[config.mk]
export PLATFORM = asap7
export DESIGN_NAME = redmule_mesh_tile_sequencer
export DESIGN_NICKNAME = d
export VERILOG_FILES = /design/src/rtl/redmule_mesh_pkg.sv /design/src/rtl/redmule_mesh_sleep_filter.sv /design/src/rtl/redmule_mesh_tile_sequencer.sv
export SDC_FILE = /design/constraint.sdc
export NUM_CORES = 1
export LEC_CHECK = 0
export ABC_AREA = 1
export ABC_CLOCK_PERIOD_IN_PS = 640
export BUFFER_PORTS_ARGS = -buffer_cell BUFx2_ASAP7_75t_R
export CAP_MARGIN = 0
export CORE_ASPECT_RATIO = 1.1
export CORE_MARGIN = 1.5
export CORE_UTILIZATION = 45
export CORNER = WC
export CTS_CLUSTER_SIZE = 14
export DETAILED_ROUTE_END_ITERATION = 10
export PLACE_DENSITY = 0.71
export SLEW_MARGIN = 10
export SYNTH_ARGS = -nofsm -noshare
export SYNTH_HDL_FRONTEND = slang
export SYNTH_SLANG_ARGS = --single-unit
[constraint.sdc]
# times in ps, capacitances in fF
create_clock -name clk_i -period 640 [get_ports clk_i]
set_clock_uncertainty 10 [all_clocks]
set_input_delay 96 -clock clk_i [delete_from_list [all_inputs] [get_ports clk_i]]
set_output_delay 96 -clock clk_i [all_outputs]
set_load 10 [all_outputs]
[src/rtl/redmule_mesh_pkg.sv]
// Shared types and constants for the RedMulE mesh tile sequencer.
package redmule_mesh_pkg;

  localparam int unsigned MESH_SEQ_CYCLES_W = 64;

  typedef enum logic [2:0] {
    IDLE,
    ENABLE,
    RELEASE,
    RUN,
    DONE
  } mesh_seq_state_e;

endpackage

[src/rtl/redmule_mesh_sleep_filter.sv]
// Per-tile sleep filter: a sticky done bit is set after SLEEP_FILTER consecutive
// enabled cycles with core_sleep high.
module redmule_mesh_sleep_filter #(
  parameter int unsigned SLEEP_FILTER = 4
) (
  input  logic clk_i,
  input  logic rst_ni,
  input  logic clear_i,
  input  logic enable_i,
  input  logic sleep_i,
  output logic done_o
);

  localparam int unsigned CNT_W = (SLEEP_FILTER > 1) ? $clog2(SLEEP_FILTER) : 1;

  logic [CNT_W-1:0] cnt_q;
  logic             done_q;

  always_ff @(posedge clk_i or negedge rst_ni) begin
    if (!rst_ni) begin
      cnt_q  <= '0;
      done_q <= 1'b0;
    end else if (clear_i) begin
      cnt_q  <= '0;
      done_q <= 1'b0;
    end else if (enable_i && sleep_i) begin
      // Counter holds at its top value; the done bit records the threshold.
      if (cnt_q == CNT_W'(SLEEP_FILTER - 1)) begin
        done_q <= 1'b1;
      end else begin
        cnt_q <= cnt_q + CNT_W'(1);
      end
    end else begin
      cnt_q <= '0;
    end
  end

  assign done_o = done_q;

endmodule

[src/rtl/redmule_mesh_tile_sequencer.sv]
// Per-mesh boot/completion sequencer: staggered fetch-enable release and
// filtered core_sleep completion detection. Timeout logic: REDMULE_MESH_SEQ_TIMEOUT_EN.
module redmule_mesh_tile_sequencer
  import redmule_mesh_pkg::*;
#(
  parameter int unsigned N_TILES        = 4,
  parameter int unsigned STAGGER_CYCLES = 8,
  parameter int unsigned SLEEP_FILTER   = 4,
  parameter int unsigned HARTID_BASE    = 0
) (
  input  logic                         clk_i,
  input  logic                         rst_ni,
  input  logic                         start_i,
  input  logic [N_TILES-1:0]           tile_mask_i,
  input  logic [31:0]                  timeout_limit_i,
  input  logic [N_TILES-1:0]           core_sleep_i,
  output logic [N_TILES-1:0]           tile_enable_o,
  output logic [N_TILES-1:0]           fetch_enable_o,
  output logic [N_TILES*32-1:0]        mhartid_o,
  output logic                         busy_o,
  output logic                         done_o,
  output logic                         timeout_o,
  output logic [N_TILES-1:0]           done_mask_o,
  output logic [MESH_SEQ_CYCLES_W-1:0] cycles_o
);

  localparam int unsigned STG_W = (STAGGER_CYCLES > 1) ? $clog2(STAGGER_CYCLES) : 1;

  mesh_seq_state_e              state_q, state_d;
  logic [N_TILES-1:0]           mask_q, mask_d;
  logic [N_TILES-1:0]           ten_q, ten_d;
  logic [N_TILES-1:0]           fen_q, fen_d;
  logic [N_TILES-1:0]           rem_q, rem_d;
  logic [STG_W-1:0]             stag_q, stag_d;
  logic [MESH_SEQ_CYCLES_W-1:0] cyc_q, cyc_d;
  logic                         to_flag_q, to_flag_d;

  logic               start_acc;
  logic               timeout_hit;
  logic               release_now;
  logic               filter_phase;
  logic [N_TILES-1:0] first_sel;
  logic [N_TILES-1:0] next_sel;
  logic [N_TILES-1:0] filt_en;

  // Lowest set bit of a vector: x & -x.
  assign first_sel   = mask_q & (~mask_q + N_TILES'(1));
  assign next_sel    = rem_q & (~rem_q + N_TILES'(1));
  assign release_now = (STAGGER_CYCLES <= 1) || (stag_q == STG_W'(STAGGER_CYCLES - 1));

  always_ff @(posedge clk_i or negedge rst_ni) begin
    if (!rst_ni) begin
      state_q   <= IDLE;
      mask_q    <= '0;
      ten_q     <= '0;
      fen_q     <= '0;
      rem_q     <= '0;
      stag_q    <= '0;
      cyc_q     <= '0;
      to_flag_q <= 1'b0;
    end else begin
      state_q   <= state_d;
      mask_q    <= mask_d;
      ten_q     <= ten_d;
      fen_q     <= fen_d;
      rem_q     <= rem_d;
      stag_q    <= stag_d;
      cyc_q     <= cyc_d;
      to_flag_q <= to_flag_d;
    end
  end

  always_comb begin
    state_d   = state_q;
    mask_d    = mask_q;
    ten_d     = ten_q;
    fen_d     = fen_q;
    rem_d     = rem_q;
    stag_d    = stag_q;
    cyc_d     = cyc_q;
    to_flag_d = to_flag_q;
    start_acc = 1'b0;

    unique case (state_q)
      IDLE: begin
        if (start_i) begin
          start_acc = 1'b1;
          mask_d    = tile_mask_i;
          cyc_d     = '0;
          to_flag_d = 1'b0;
          if (tile_mask_i == '0) begin
            state_d = DONE;
          end else begin
            ten_d   = tile_mask_i;
            state_d = ENABLE;
          end
        end
      end
      ENABLE: begin
        state_d = RELEASE;
        stag_d  = '0;
        if (STAGGER_CYCLES == 0) begin
          fen_d = mask_q;
          rem_d = '0;
        end else begin
          fen_d = first_sel;
          rem_d = mask_q & ~first_sel;
        end
      end
      RELEASE: begin
        cyc_d = (&cyc_q) ? cyc_q : cyc_q + MESH_SEQ_CYCLES_W'(1);
        if (rem_q == '0) begin
          state_d = RUN;
        end else if (release_now) begin
          fen_d  = fen_q | next_sel;
          rem_d  = rem_q & ~next_sel;
          stag_d = '0;
        end else begin
          stag_d = stag_q + STG_W'(1);
        end
      end
      RUN: begin
        cyc_d = (&cyc_q) ? cyc_q : cyc_q + MESH_SEQ_CYCLES_W'(1);
        // Completion takes priority over a coincident timeout.
        if (done_mask_o == mask_q) begin
          state_d = DONE;
        end else if (timeout_hit) begin
          state_d   = DONE;
          to_flag_d = 1'b1;
        end
      end
      DONE: begin
        if (!start_i) begin
          state_d = IDLE;
          ten_d   = '0;
          fen_d   = '0;
        end
      end
      default: state_d = IDLE;
    endcase
  end

`ifdef REDMULE_MESH_SEQ_TIMEOUT_EN
  logic [31:0] to_cnt_q;

  always_ff @(posedge clk_i or negedge rst_ni) begin
    if (!rst_ni) begin
      to_cnt_q <= '0;
    end else if (start_acc) begin
      to_cnt_q <= '0;
    end else if (state_q == RUN) begin
      to_cnt_q <= to_cnt_q + 32'd1;
    end
  end

  assign timeout_hit = (timeout_limit_i != '0) && (to_cnt_q == timeout_limit_i);
`else
  logic unused_timeout_limit;
  assign unused_timeout_limit = ^timeout_limit_i;
  assign timeout_hit          = 1'b0;
`endif

  assign filter_phase = (state_q == RELEASE) || (state_q == RUN);
  assign filt_en      = fen_q & {N_TILES{filter_phase}};

  for (genvar i = 0; i < N_TILES; i++) begin : g_filter
    redmule_mesh_sleep_filter #(
      .SLEEP_FILTER(SLEEP_FILTER)
    ) u_filter (
      .clk_i   (clk_i),
      .rst_ni  (rst_ni),
      .clear_i (start_acc),
      .enable_i(filt_en[i]),
      .sleep_i (core_sleep_i[i]),
      .done_o  (done_mask_o[i])
    );
    assign mhartid_o[i*32 +: 32] = 32'(HARTID_BASE + i);
  end

  assign tile_enable_o  = ten_q;
  assign fetch_enable_o = fen_q;
  assign busy_o         = (state_q == ENABLE) || (state_q == RELEASE) || (state_q == RUN);
  assign done_o         = (state_q == DONE);
  assign timeout_o      = (state_q == DONE) && to_flag_q;
  assign cycles_o       = cyc_q;

endmodule

==> out/qor.txt, run 1 <==
final-layout setup total negative slack - 0 ps
arrival time at the worst endpoint - 672 ps
Post-CTS Resized - 0
clk root buf - BUFx4
overall power after layout - 0.514 mW
# DRC - 0
sequential cell area in the final layout - 36.8 sq um
Post-Route Utilization - 50.3%
sequential cell fraction of total power - 25.2%
startpoint types - flop
Net Sw Power - 0.303 mW
CTS Buf Count - 9
Worst Tran Pin Value - 244 ps
final worst setup slack - 49.3 ps
final worst path period need - 591 ps
#FFs+latches synth - 97
setup repair after global routing missed its margin - no
via-per-instance ratio - 6.10
global-route congestion overflow total - 0
routed vias - 8150
Die Ht - 20.0 um
Die Footprint - 371 sq um
post-CTS setup-driven buffer insertion count - 0
Leakage - 1320 nW
pre-CTS setup slack - 61.5 ps
Global Route Usage Sum - 8.32%
largest fanout of any net on the critical path - 40
starting density of the core - 46.0%
standard cell core area - 259 sq um
fraction of power consumed by the clock network - 17.4%
Setup crit end kind - flop
num ports - 250
data required time at the worst endpoint - 722 ps
setup violators final - 0
Internal - 0.210 mW
via count of the first global-routing pass - 7555
horizontal die dimension - 18.5 um
peak supply drop - 2700 uV
DRT antenna net count - 0
part of the Yosys area used for sequential elements - 30.9%
count of clock tree sinks - 97
most frequent cells in the layout - NAND2x1, NOR2x1, TIELOx1, INVx1, TIEHIx1
share of Yosys cell area claimed by the top area cell type - 30.9%
gate count of the mapped netlist - 1029
total of hold buffers inserted after clock tree synthesis - 0
area taken by multi-input logic gates - 64.3 sq um
CTS HTree Levels - 3
fmax - 1690 MHz
RD Place Congestion - 0.568
power share of the combinational group - 57.4%
leading area contributor after synthesis - DFFASRHQNx1
switching share of total power - 58.9%
Avg Synthesized Cell Area - 0.116 sq um
number of design-rule violations left by the first detailed-router iteration - 80
count of standard-cell rows - 62
clock transition at the registers of the reported paths - 51 ps
Max clock buf depth - 2
layout-stage area growth over the synthesis result - 9.44%
power per cell area - 3950 nW/um^2
worst setup path class - reg -> reg
first-pass GRT wire length - 3960 um
max-capacitance violation count - 0
Total Nets Final - 1251
Pins Over Slew Limit - 0
total number of yosys warnings - 1
Port-buffer cells - 88
worst slew slack as a fraction of its limit - 23.8%
hold_ws - 13.9 ps
synthesized cell area - 119 sq um
maximum number of pins on one net before global-route repair - 56
status - finished clean
detailed-routing iteration count for the pre-antenna-repair pass - 4
final antenna diode count - 0
Reg2Reg Depth - 10
clock tree from TritonCTS - built
worst hold path type - in -> async
fill cell count - 1516
final hold viol count - 0
worst skew pair latency - 104 ps
Distinct cells, synth - 29
cell types with the largest area share after synthesis - DFFASRHQNx1, NAND2x1, NOR2x1
final cycle utilization of the critical path - 92.3%
WL/cell - 1.94 um
sum of routed wire length over all layers - 2590 um
most frequent standard cell in the layout excluding fill and tap cells - NAND2x1
HPWL reported at the end of detailed placement - 2140 um
proportion of layout cells with a drive suffix above 1 - 15.3%
## critical path: stages (launching register included)
cell and delay, ps:
DFFASRHQNx1 125, NOR2x2 44, NAND2x2 42, NOR2x2 41
NAND2x2 47, NOR2x2 49, NAND2x1 39, OAI21x1 32
BUFx6f 59, NAND2x1 45, OAI21x1 22
## sequential cells by signal (all words and copies together) (netlist names)
name and cells:
cycles_o 64, fetch_enable_o 4, g_filter.u_filter.cnt_q 8, g_filter.u_filter.done_o 4
mask_q 4, rem_q 3, stag_q 3, state_q 3
tile_enable_o 4
## layer usage
| metal | wire length [um] | track usage [%] | share of wire (%) |
|---|---|---|---|
| M7 | 0 | 0 | 0 |
| M3 | 1290 | 17.3 | 50 |
| M6 | 0 | 0 | 0 |
| M5 | 131 | 2.79 | 5.1 |
| M2 | 907 | 17.5 | 35 |
| M4 | 264 | 2.90 | 10 |
## final timing paths
path / from / to / slack (ps)
worst max register to register: cycles_o[0]$_DFFE_PN0P_ / cycles_o[36]$_DFFE_PN0P_ / 49
worst min-delay path: rst_ni / g_filter[2].u_filter.cnt_q[0]$_DFFE_PN0P_ / 14
min in group clk_i: core_sleep_i[0] / g_filter[0].u_filter.cnt_q[1]$_DFFE_PN0P_ / 27
worst max-delay path: cycles_o[0]$_DFFE_PN0P_ / cycles_o[36]$_DFFE_PN0P_ / 49
max in group asynchronous: rst_ni / cycles_o[35]$_DFFE_PN0P_ / 435
worst min register to register: rem_q[2]$_DFFE_PN0P_ / rem_q[2]$_DFFE_PN0P_ / 82
## Yosys cell counts
| library cell | instances |
|---|---|
| OAI21x1 | 99 |
| BUFx3 | 1 |
| TIELOx1 | 1 |
| XNOR2x2 | 1 |
| BUFx6f | 3 |
| AND4x1 | 2 |
| NOR2x2 | 3 |
| INVx1 | 123 |
| NAND2x2 | 4 |
| BUFx4f | 5 |
| DFFASRHQNx1 | 97 |
| AO21x1 | 27 |
| OR5x1 | 2 |
| AOI211x1 | 1 |
| AND3x1 | 19 |
| OR3x1 | 4 |
| NAND3x1 | 2 |
| BUFx2 | 144 |
| TIEHIx1 | 1 |
| AND2x2 | 14 |
| BUFx12f | 3 |
| AOI22x1 | 1 |
| NAND2x1 | 209 |
| AO22x1 | 1 |
| AOI21x1 | 27 |
| NOR2x1 | 187 |
| OA21x2 | 13 |
| NOR3x1 | 1 |
| XOR2x2 | 34 |
## through the flow
step                cell area [sq um]  cells
CTS                               130   1337
floorplan                         129   1253
global route                      130   1337
global placement                  127   1321
detailed placement                127   1321
finish                            130   1337
## kinds of logic (layout without fill, tap and decap cells)
kind of cell / after synthesis / in the layout / synth area share [%]
and+or+nand+nor: 447 / 447 / 33.5
buffers and inverters: 279 / 239 / 14.9
AOI/OAI and AO/OA: 169 / 169 / 15.8
DFF: 97 / 97 / 30.9
xor gates and xnor gates: 35 / 35 / 4.72
other: 2 / 226 / 0.0736
## power by group through the flow
stage               combinational [mW]  sequential [mW]  clock (mW)
floorplan                        0.298            0.130           0
global placement                 0.294            0.132           0
finish                           0.295            0.130      0.0894
global route                     0.307            0.131      0.0947
detailed placement               0.295            0.132           0
CTS                              0.296            0.129      0.0903
## area by class of cell
class | count | area share [%]
Sequential cell | 97 | 28.3
Clock inverter | 6 | 1.20
Inverter | 123 | 4.15
Timing Repair Buffer | 100 | 5.79
Multi-Input combinational cell | 651 | 49.4
Tap cell | 124 | 2.78
Clock buffer | 10 | 0.840
Tie cell | 226 | 7.60
(Power assumes the default switching activity.)
==> run 2, diff against run 1 <==
- ABC_CLOCK_PERIOD_IN_PS: 640 -> 750
- clock period: 640 -> 750 ps (I/O delays scaled with it)
==> run 2 against run 1 <==
  * Utilization decreased by 0.38 points
  * Largest power group unchanged
  * Via count up 1.4%
  * Cell count decreased by 0.37%
==> out/qor.txt, run 2 (synthesized netlist as in run 1, its figures left out) <==
# placed instances - 1316 (was 1321)
Placement Cell Area - 127 sq um (about the same)
CTS Buf Count - 9 (unchanged)
count of clock tree sinks - 97 (unchanged)
Die Footprint - 371 sq um (unchanged)
startpoint types - flop (unchanged)
Port-buffer cells - 88 (unchanged)
most frequent standard cell in the layout excluding fill and tap cells - NAND2x1 (unchanged)
Reg2Reg Depth - 5 (was 10)
HPWL reported at the end of detailed placement - 2120 um (was 2140 um)
Max clock buf depth - 2 (unchanged)
Worst Tran Pin Value - 260 ps (was 244 ps)
sequential cell area in the final layout - 36.8 sq um (unchanged)
worst skew pair latency - 104 ps (about the same)
M3 Routed Length - 1290 um (about the same)
largest fanout of any net on the critical path - 26 (was 40)
worst reg2reg startpoint - state_q[1]$_DFFE_PN0P_ (was cycles_o[0]$_DFFE_PN0P_)
clock tree from TritonCTS - built (unchanged)
worst slew slack as a fraction of its limit - 18.6% (was 23.8%)
via-per-instance ratio - 6.20 (was 6.10)
fmax - 1550 MHz (was 1690 MHz)
maximum number of pins on one net before global-route repair - 52 (was 56)
starting density of the core - 46.0% (unchanged)
max-capacitance violation count - 0 (unchanged)
count of standard-cell rows - 62 (unchanged)
fill cell count - 1470 (was 1516)
worst hold path type - in -> async (unchanged)
detailed-routing iteration count for the pre-antenna-repair pass - 5 (was 4)
clk root buf - BUFx4 (unchanged)
top routing layer in use - M5 (unchanged)
sum of routed wire length over all layers - 2610 um (was 2590 um)
CTS HTree Levels - 3 (unchanged)
routed length on M2 - 940 um (was 907 um)
final-layout setup total negative slack - 0 ps (unchanged)
slack of the worst reg-to-reg path - 106 ps (was 49 ps)
global-route congestion overflow total - 0 (unchanged)
peak supply drop - 2540 uV (was 2700 uV)
Setup crit end kind - flop (unchanged)
final worst path period need - 644 ps (was 591 ps)
Pins Over Slew Limit - 0 (unchanged)
data required time at the worst endpoint - 833 ps (was 722 ps)
first-pass GRT wire length - 4000 um (was 3960 um)
num ports - 250 (unchanged)
power per cell area - 3340 nW/um^2 (was 3950 nW/um^2)
routed vias - 8262 (was 8150)
number of design-rule violations left by the first detailed-router iteration - 128 (was 80)
most frequent cells in the layout - NAND2x1, NOR2x1, TIELOx1, INVx1, TIEHIx1 (unchanged)
post-CTS setup-driven buffer insertion count - 0 (unchanged)
DRT antenna net count - 0 (unchanged)
Post-CTS Resized - 0 (unchanged)
clock transition at the registers of the reported paths - 53 ps (was 51 ps)
number of flip-flops under the largest register name - 64 (unchanged)
Reg2Reg Capture Point - cycles_o[31]$_DFFE_PN0P_ (was cycles_o[36]$_DFFE_PN0P_)
total of hold buffers inserted after clock tree synthesis - 0 (unchanged)
layout-stage area growth over the synthesis result - 8.62% (was 9.44%)
horizontal die dimension - 18.5 um (unchanged)
Worst Setup EP - cycles_o[31]$_DFFE_PN0P_ (was cycles_o[36]$_DFFE_PN0P_)
Leakage - 1310 nW (was 1320 nW)
Global Route Usage Sum - 8.40% (was 8.32%)
Total Nets Final - 1246 (was 1251)
setup violators final - 0 (unchanged)
worst setup path class - reg -> reg (unchanged)
detailed-routed wire length on M4 - 257 um (was 264 um)
final cycle utilization of the critical path - 85.9% (was 92.3%)
RD Place Congestion - 0.565 (was 0.568)
proportion of layout cells with a drive suffix above 1 - 15.0% (was 15.3%)
standard cell core area - 259 sq um (unchanged)
final antenna diode count - 0 (unchanged)
source of the critical timing path - state_q[1]$_DFFE_PN0P_ (was cycles_o[0]$_DFFE_PN0P_)
area taken by multi-input logic gates - 64.3 sq um (unchanged)
WL/cell - 1.96 um (was 1.94 um)
arrival time at the worst endpoint - 727 ps (was 672 ps)
summed area of non-filler cells in the final layout - 129 sq um (was 130 sq um)
via count of the first global-routing pass - 7558 (was 7555)
# DRC - 0 (unchanged)
setup repair after global routing missed its margin - no (unchanged)
Die Ht - 20.0 um (unchanged)
status - finished clean (unchanged)
final hold viol count - 0 (unchanged)
Cell Count, Final, Fillers Out - 1332 (was 1337)
-- run 2: final cells by class --
cell class                      count  share of cell area, %
Tie cell                          226                   7.65
Sequential cell                    97                   28.5
Multi-Input combinational cell    651                   49.8
Inverter                          123                   4.18
Clock inverter                      6                  0.881
Timing Repair Buffer               95                   5.49
Clock buffer                       10                  0.768
Tap cell                          124                   2.80
-- run 2: worst max-delay path, stage by stage (launching register included) --
cell,delay [ps]
DFFASRHQNx1,124
NAND2x1,48
NOR2x1,111
INVx2,124
NAND2x2,168
OAI21x1,38
-- run 2: per-layer routing --
layer | vias to the layer above | global-route usage (%)
M1 | 3139 | -
M2 | 4472 | 18.1
M3 | 513 | 17.4
M4 | 138 | 2.99
M5 | 0 | 2.46
M6 | 0 | 0
M7 | - | 0
-- run 2: where the power goes --
| part | total, mW | switching, mW | internal, mW |
|---|---|---|---|
| sequential | 0.110 | 0.0140 | 0.0961 |
| combinational | 0.250 | 0.195 | 0.0539 |
| clock | 0.0713 | 0.0479 | 0.0233 |
-- run 2: stage by stage --
| stage | hold slack [ps] | worst slack, ps | total power, mW | util, % |
|---|---|---|---|---|
| floorplan | 74.3 | 208 | 0.365 | - |
| global placement | 82.4 | 116 | 0.362 | 49.1 |
| detailed placement | 82.1 | 113 | 0.363 | 49.1 |
| CTS | 25.8 | 107 | 0.433 | 50.0 |
| global route | 16.5 | 78.6 | 0.449 | 50.0 |
| finish | 18.9 | 106 | 0.431 | 50.0 |
-- run 2: worst min path at each step --
stage,from,to
5_1_grt,rst_ni,g_filter[2].u_filter.cnt_q[0]$_DFFE_PN0P_
6_report,rst_ni,g_filter[2].u_filter.cnt_q[1]$_DFFE_PN0P_
3_3_place_gp,rem_q[2]$_DFFE_PN0P_,rem_q[2]$_DFFE_PN0P_
4_1_cts,rst_ni,g_filter[2].u_filter.cnt_q[0]$_DFFE_PN0P_
3_5_place_dp,rem_q[2]$_DFFE_PN0P_,rem_q[2]$_DFFE_PN0P_
2_1_floorplan,rst_ni,cycles_o[0]$_DFFE_PN0P_
==> run 3, diff against run 2 <==
- ABC_CLOCK_PERIOD_IN_PS: 750 -> 670
- GPL_TIMING_DRIVEN: default -> 0
- SLEW_MARGIN: 10 -> 30
- clock period: 750 -> 670 ps (I/O delays scaled with it)
==> run 3 against run 2 <==
  * Via count is 4.7% higher
  * Design area rose by 10%
  * Power increased by 24%
  * Critical endpoint is now cycles_o[42]$_DFFE_PN0P_
  * Sequential share of layout area shrank 2.6 points
  * Cell count up 12%
  * Critical path type unchanged
  * Count of clock-buffer cells in the layout is the same
  * Highest routed layer unchanged
==> out/qor.txt, run 3 (synthesized netlist as in run 1, its figures left out) <==
source of the critical timing path - cycles_o[0]$_DFFE_PN0P_ (was state_q[1]$_DFFE_PN0P_)
switching share of total power - 56.1% (was 59.5%)
Post-Route Utilization - 55.0% (was 50.0%)
max-capacitance violation count - 0 (unchanged)
most frequent standard cell in the layout excluding fill and tap cells - BUFx2 (was NAND2x1)
Global Route Usage Sum - 8.87% (was 8.40%)
cells traversed along the worst timing path - NOR2x2 -> NAND2x2 -> NOR2x2 -> NAND2x2 -> NOR3x1 -> AOI21x1 -> NAND2x2 -> BUFx6f -> OAI21x1 (was NAND2x1 -> NOR2x1 -> INVx2 -> NAND2x2 -> OAI21x1)
fmax - 1680 MHz (was 1550 MHz)
Critical Path Stages - 9 (was 5)
HPWL reported at the end of detailed placement - 2300 um (was 2120 um)
Net Sw Power - 0.300 mW (was 0.257 mW)
Post-CTS Resized - 0 (unchanged)
proportion of layout cells with a drive suffix above 1 - 24.5% (was 15.0%)
num ports - 250 (unchanged)
overall power after layout - 0.534 mW (was 0.431 mW)
Critical-path top delay cell - DFFASRHQNx1 (was NAND2x2)
final antenna diode count - 0 (unchanged)
peak supply drop - 1800 uV (was 2540 uV)
startpoint types - flop (unchanged)
routed vias - 8652 (was 8262)
Pins Over Slew Limit - 0 (unchanged)
sum of routed wire length over all layers - 2730 um (was 2610 um)
Worst Setup EP - cycles_o[42]$_DFFE_PN0P_ (was cycles_o[31]$_DFFE_PN0P_)
worst hold path type - in -> async (unchanged)
crit-path leading delay family - simple AND/OR/NAND/NOR gates (unchanged)
first-pass GRT wire length - 4230 um (was 4000 um)
via-per-instance ratio - 5.82 (was 6.20)
Max clock buf depth - 2 (unchanged)
DRT antenna net count - 0 (unchanged)
clock transition at the registers of the reported paths - 51 ps (was 53 ps)
fraction of power consumed by the clock network - 15.5% (was 16.5%)
number of flip-flops under the largest register name - 64 (unchanged)
RD Place Congestion - 0.577 (was 0.565)
WL/cell - 1.84 um (was 1.96 um)
CTS Buf Count - 9 (unchanged)
Total Nets Final - 1400 (was 1246)
setup violators final - 0 (unchanged)
clock tree from TritonCTS - built (unchanged)
Die Ht - 20.0 um (unchanged)
Worst Tran Pin Value - 158 ps (was 260 ps)
power share of the combinational group - 61.5% (was 57.9%)
maximum number of pins on one net before global-route repair - 37 (was 52)
worst reg2reg startpoint - cycles_o[0]$_DFFE_PN0P_ (was state_q[1]$_DFFE_PN0P_)
via count of the first global-routing pass - 8044 (was 7558)
routed length on M2 - 1010 um (was 940 um)
count of standard-cell rows - 62 (unchanged)
pre-CTS setup slack - 80.6 ps (was 113 ps)
worst skew pair latency - 103 ps (was 104 ps)
Reg2Reg Depth - 9 (was 5)
most frequent cells in the layout - BUFx2, NAND2x1, NOR2x1, TIELOx1, INVx1 (was NAND2x1, NOR2x1, TIELOx1, INVx1, TIEHIx1)
M3 Routed Length - 1360 um (was 1290 um)
hold_ws - 17.1 ps (was 18.9 ps)
final hold viol count - 0 (unchanged)
Crit path top cell by count - NAND2x2
Reg2Reg Capture Point - cycles_o[42]$_DFFE_PN0P_ (was cycles_o[31]$_DFFE_PN0P_)
setup repair after global routing missed its margin - no (unchanged)
sequential cell fraction of total power - 23.0% (was 25.6%)
final worst path period need - 596 ps (was 644 ps)
largest stage delay on the critical path - 126 ps (was 168 ps)
final worst setup slack - 73.8 ps (was 106 ps)
power per cell area - 3750 nW/um^2 (was 3340 nW/um^2)
largest fanout of any net on the critical path - 10 (was 26)
starting density of the core - 46.0% (unchanged)
Internal - 0.233 mW (was 0.173 mW)
arrival time at the worst endpoint - 660 ps (was 727 ps)
global-route congestion overflow total - 0 (unchanged)
worst setup path class - reg -> reg (unchanged)
data required time at the worst endpoint - 734 ps (was 833 ps)
Leakage - 1670 nW (was 1310 nW)
worst path buffer plus inverter count - 1 (unchanged)
count of clock tree sinks - 97 (unchanged)
Setup crit end kind - flop (unchanged)
layout-stage area growth over the synthesis result - 19.7% (was 8.62%)
horizontal die dimension - 18.5 um (unchanged)
worst slew slack as a fraction of its limit - 50.5% (was 18.6%)
number of design-rule violations left by the first detailed-router iteration - 151 (was 128)
Die Footprint - 371 sq um (unchanged)
final-layout setup total negative slack - 0 ps (unchanged)
status - finished clean (unchanged)
clk root buf - BUFx4 (unchanged)
standard cell core area - 259 sq um (unchanged)
CTS HTree Levels - 3 (unchanged)
detailed-routed wire length on M4 - 247 um (was 257 um)
Port-buffer cells - 88 (unchanged)
# DRC - 0 (unchanged)
final cycle utilization of the critical path - 89.0% (was 85.9%)
detailed-routing iteration count for the pre-antenna-repair pass - 4 (was 5)
post-CTS setup-driven buffer insertion count - 0 (unchanged)
slack of the worst reg-to-reg path - 74 ps (was 106 ps)
[run 3: cell count changes in the layout (fill, tap and decap cells not counted), moves of 2 or more]
cell,before,now
BUFx4f,0,5
BUFx12f,0,4
INVx5,2,0
BUFx16f,0,2
BUFx6f,1,4
BUFx2,92,233
[run 3: through the flow]
| step | instances | area (sq um) |
|---|---|---|
| floorplan | 1253 | 129 |
| global placement | 1465 | 139 |
| CTS | 1486 | 142 |
| detailed placement | 1468 | 140 |
| global route | 1486 | 142 |
| finish | 1486 | 142 |
[run 3: timing repair]
item,CTS,global route
endpoints found under the hold margin,12,0
endpoints found under the setup margin,0,0
hold buffers,2,0
[run 3: worst min-delay path by stage]
stage	to	slack, ps	start	depth (start not counted)
2_1_floorplan	cycles_o[0]$_DFFE_PN0P_	62	rst_ni	0
4_1_cts	fetch_enable_o[2]$_DFFE_PN0P_	16	rst_ni	3
5_1_grt	fetch_enable_o[2]$_DFFE_PN0P_	12	rst_ni	3
3_5_place_dp	rem_q[2]$_DFFE_PN0P_	82	rem_q[2]$_DFFE_PN0P_	1
6_report	fetch_enable_o[2]$_DFFE_PN0P_	17	rst_ni	3
3_3_place_gp	rem_q[2]$_DFFE_PN0P_	82	rem_q[2]$_DFFE_PN0P_	1
[run 3: tightest hold or removal path, cell delays in order]
cell	delay, ps
BUFx2	21
BUFx6f	25
BUFx16f	31
[run 3: cell type report]
class	count	area, sq um
fill	1505	116
multi-input combinational	651	64.3
sequential	97	36.8
buffer	156	12.4
tie	226	9.89
timing repair buffer	93	7.54
inverter	123	5.38
tap	124	3.62
clock inverter	6	1.34
clock buffer	10	1.09
[run 3: routing by layer]
layer / track usage, % / share of wire [%] / vias to the layer above
M7: 0 / 0 / -
M6: 0 / 0 / 0
M5: 2.47 / 4.1 / 0
M4: 3.07 / 9.0 / 137
M3: 18.5 / 50 / 497
M2: 19.0 / 37 / 4571
M1: - / - / 3447
[run 3: power by group through the flow]
stage               clock [mW]  combinational [mW]  sequential, mW
finish                  0.0827               0.329           0.123
CTS                     0.0841               0.329           0.123
global placement             0               0.326           0.126
detailed placement           0               0.328           0.125
floorplan                    0               0.284           0.124
global route            0.0890               0.343           0.124
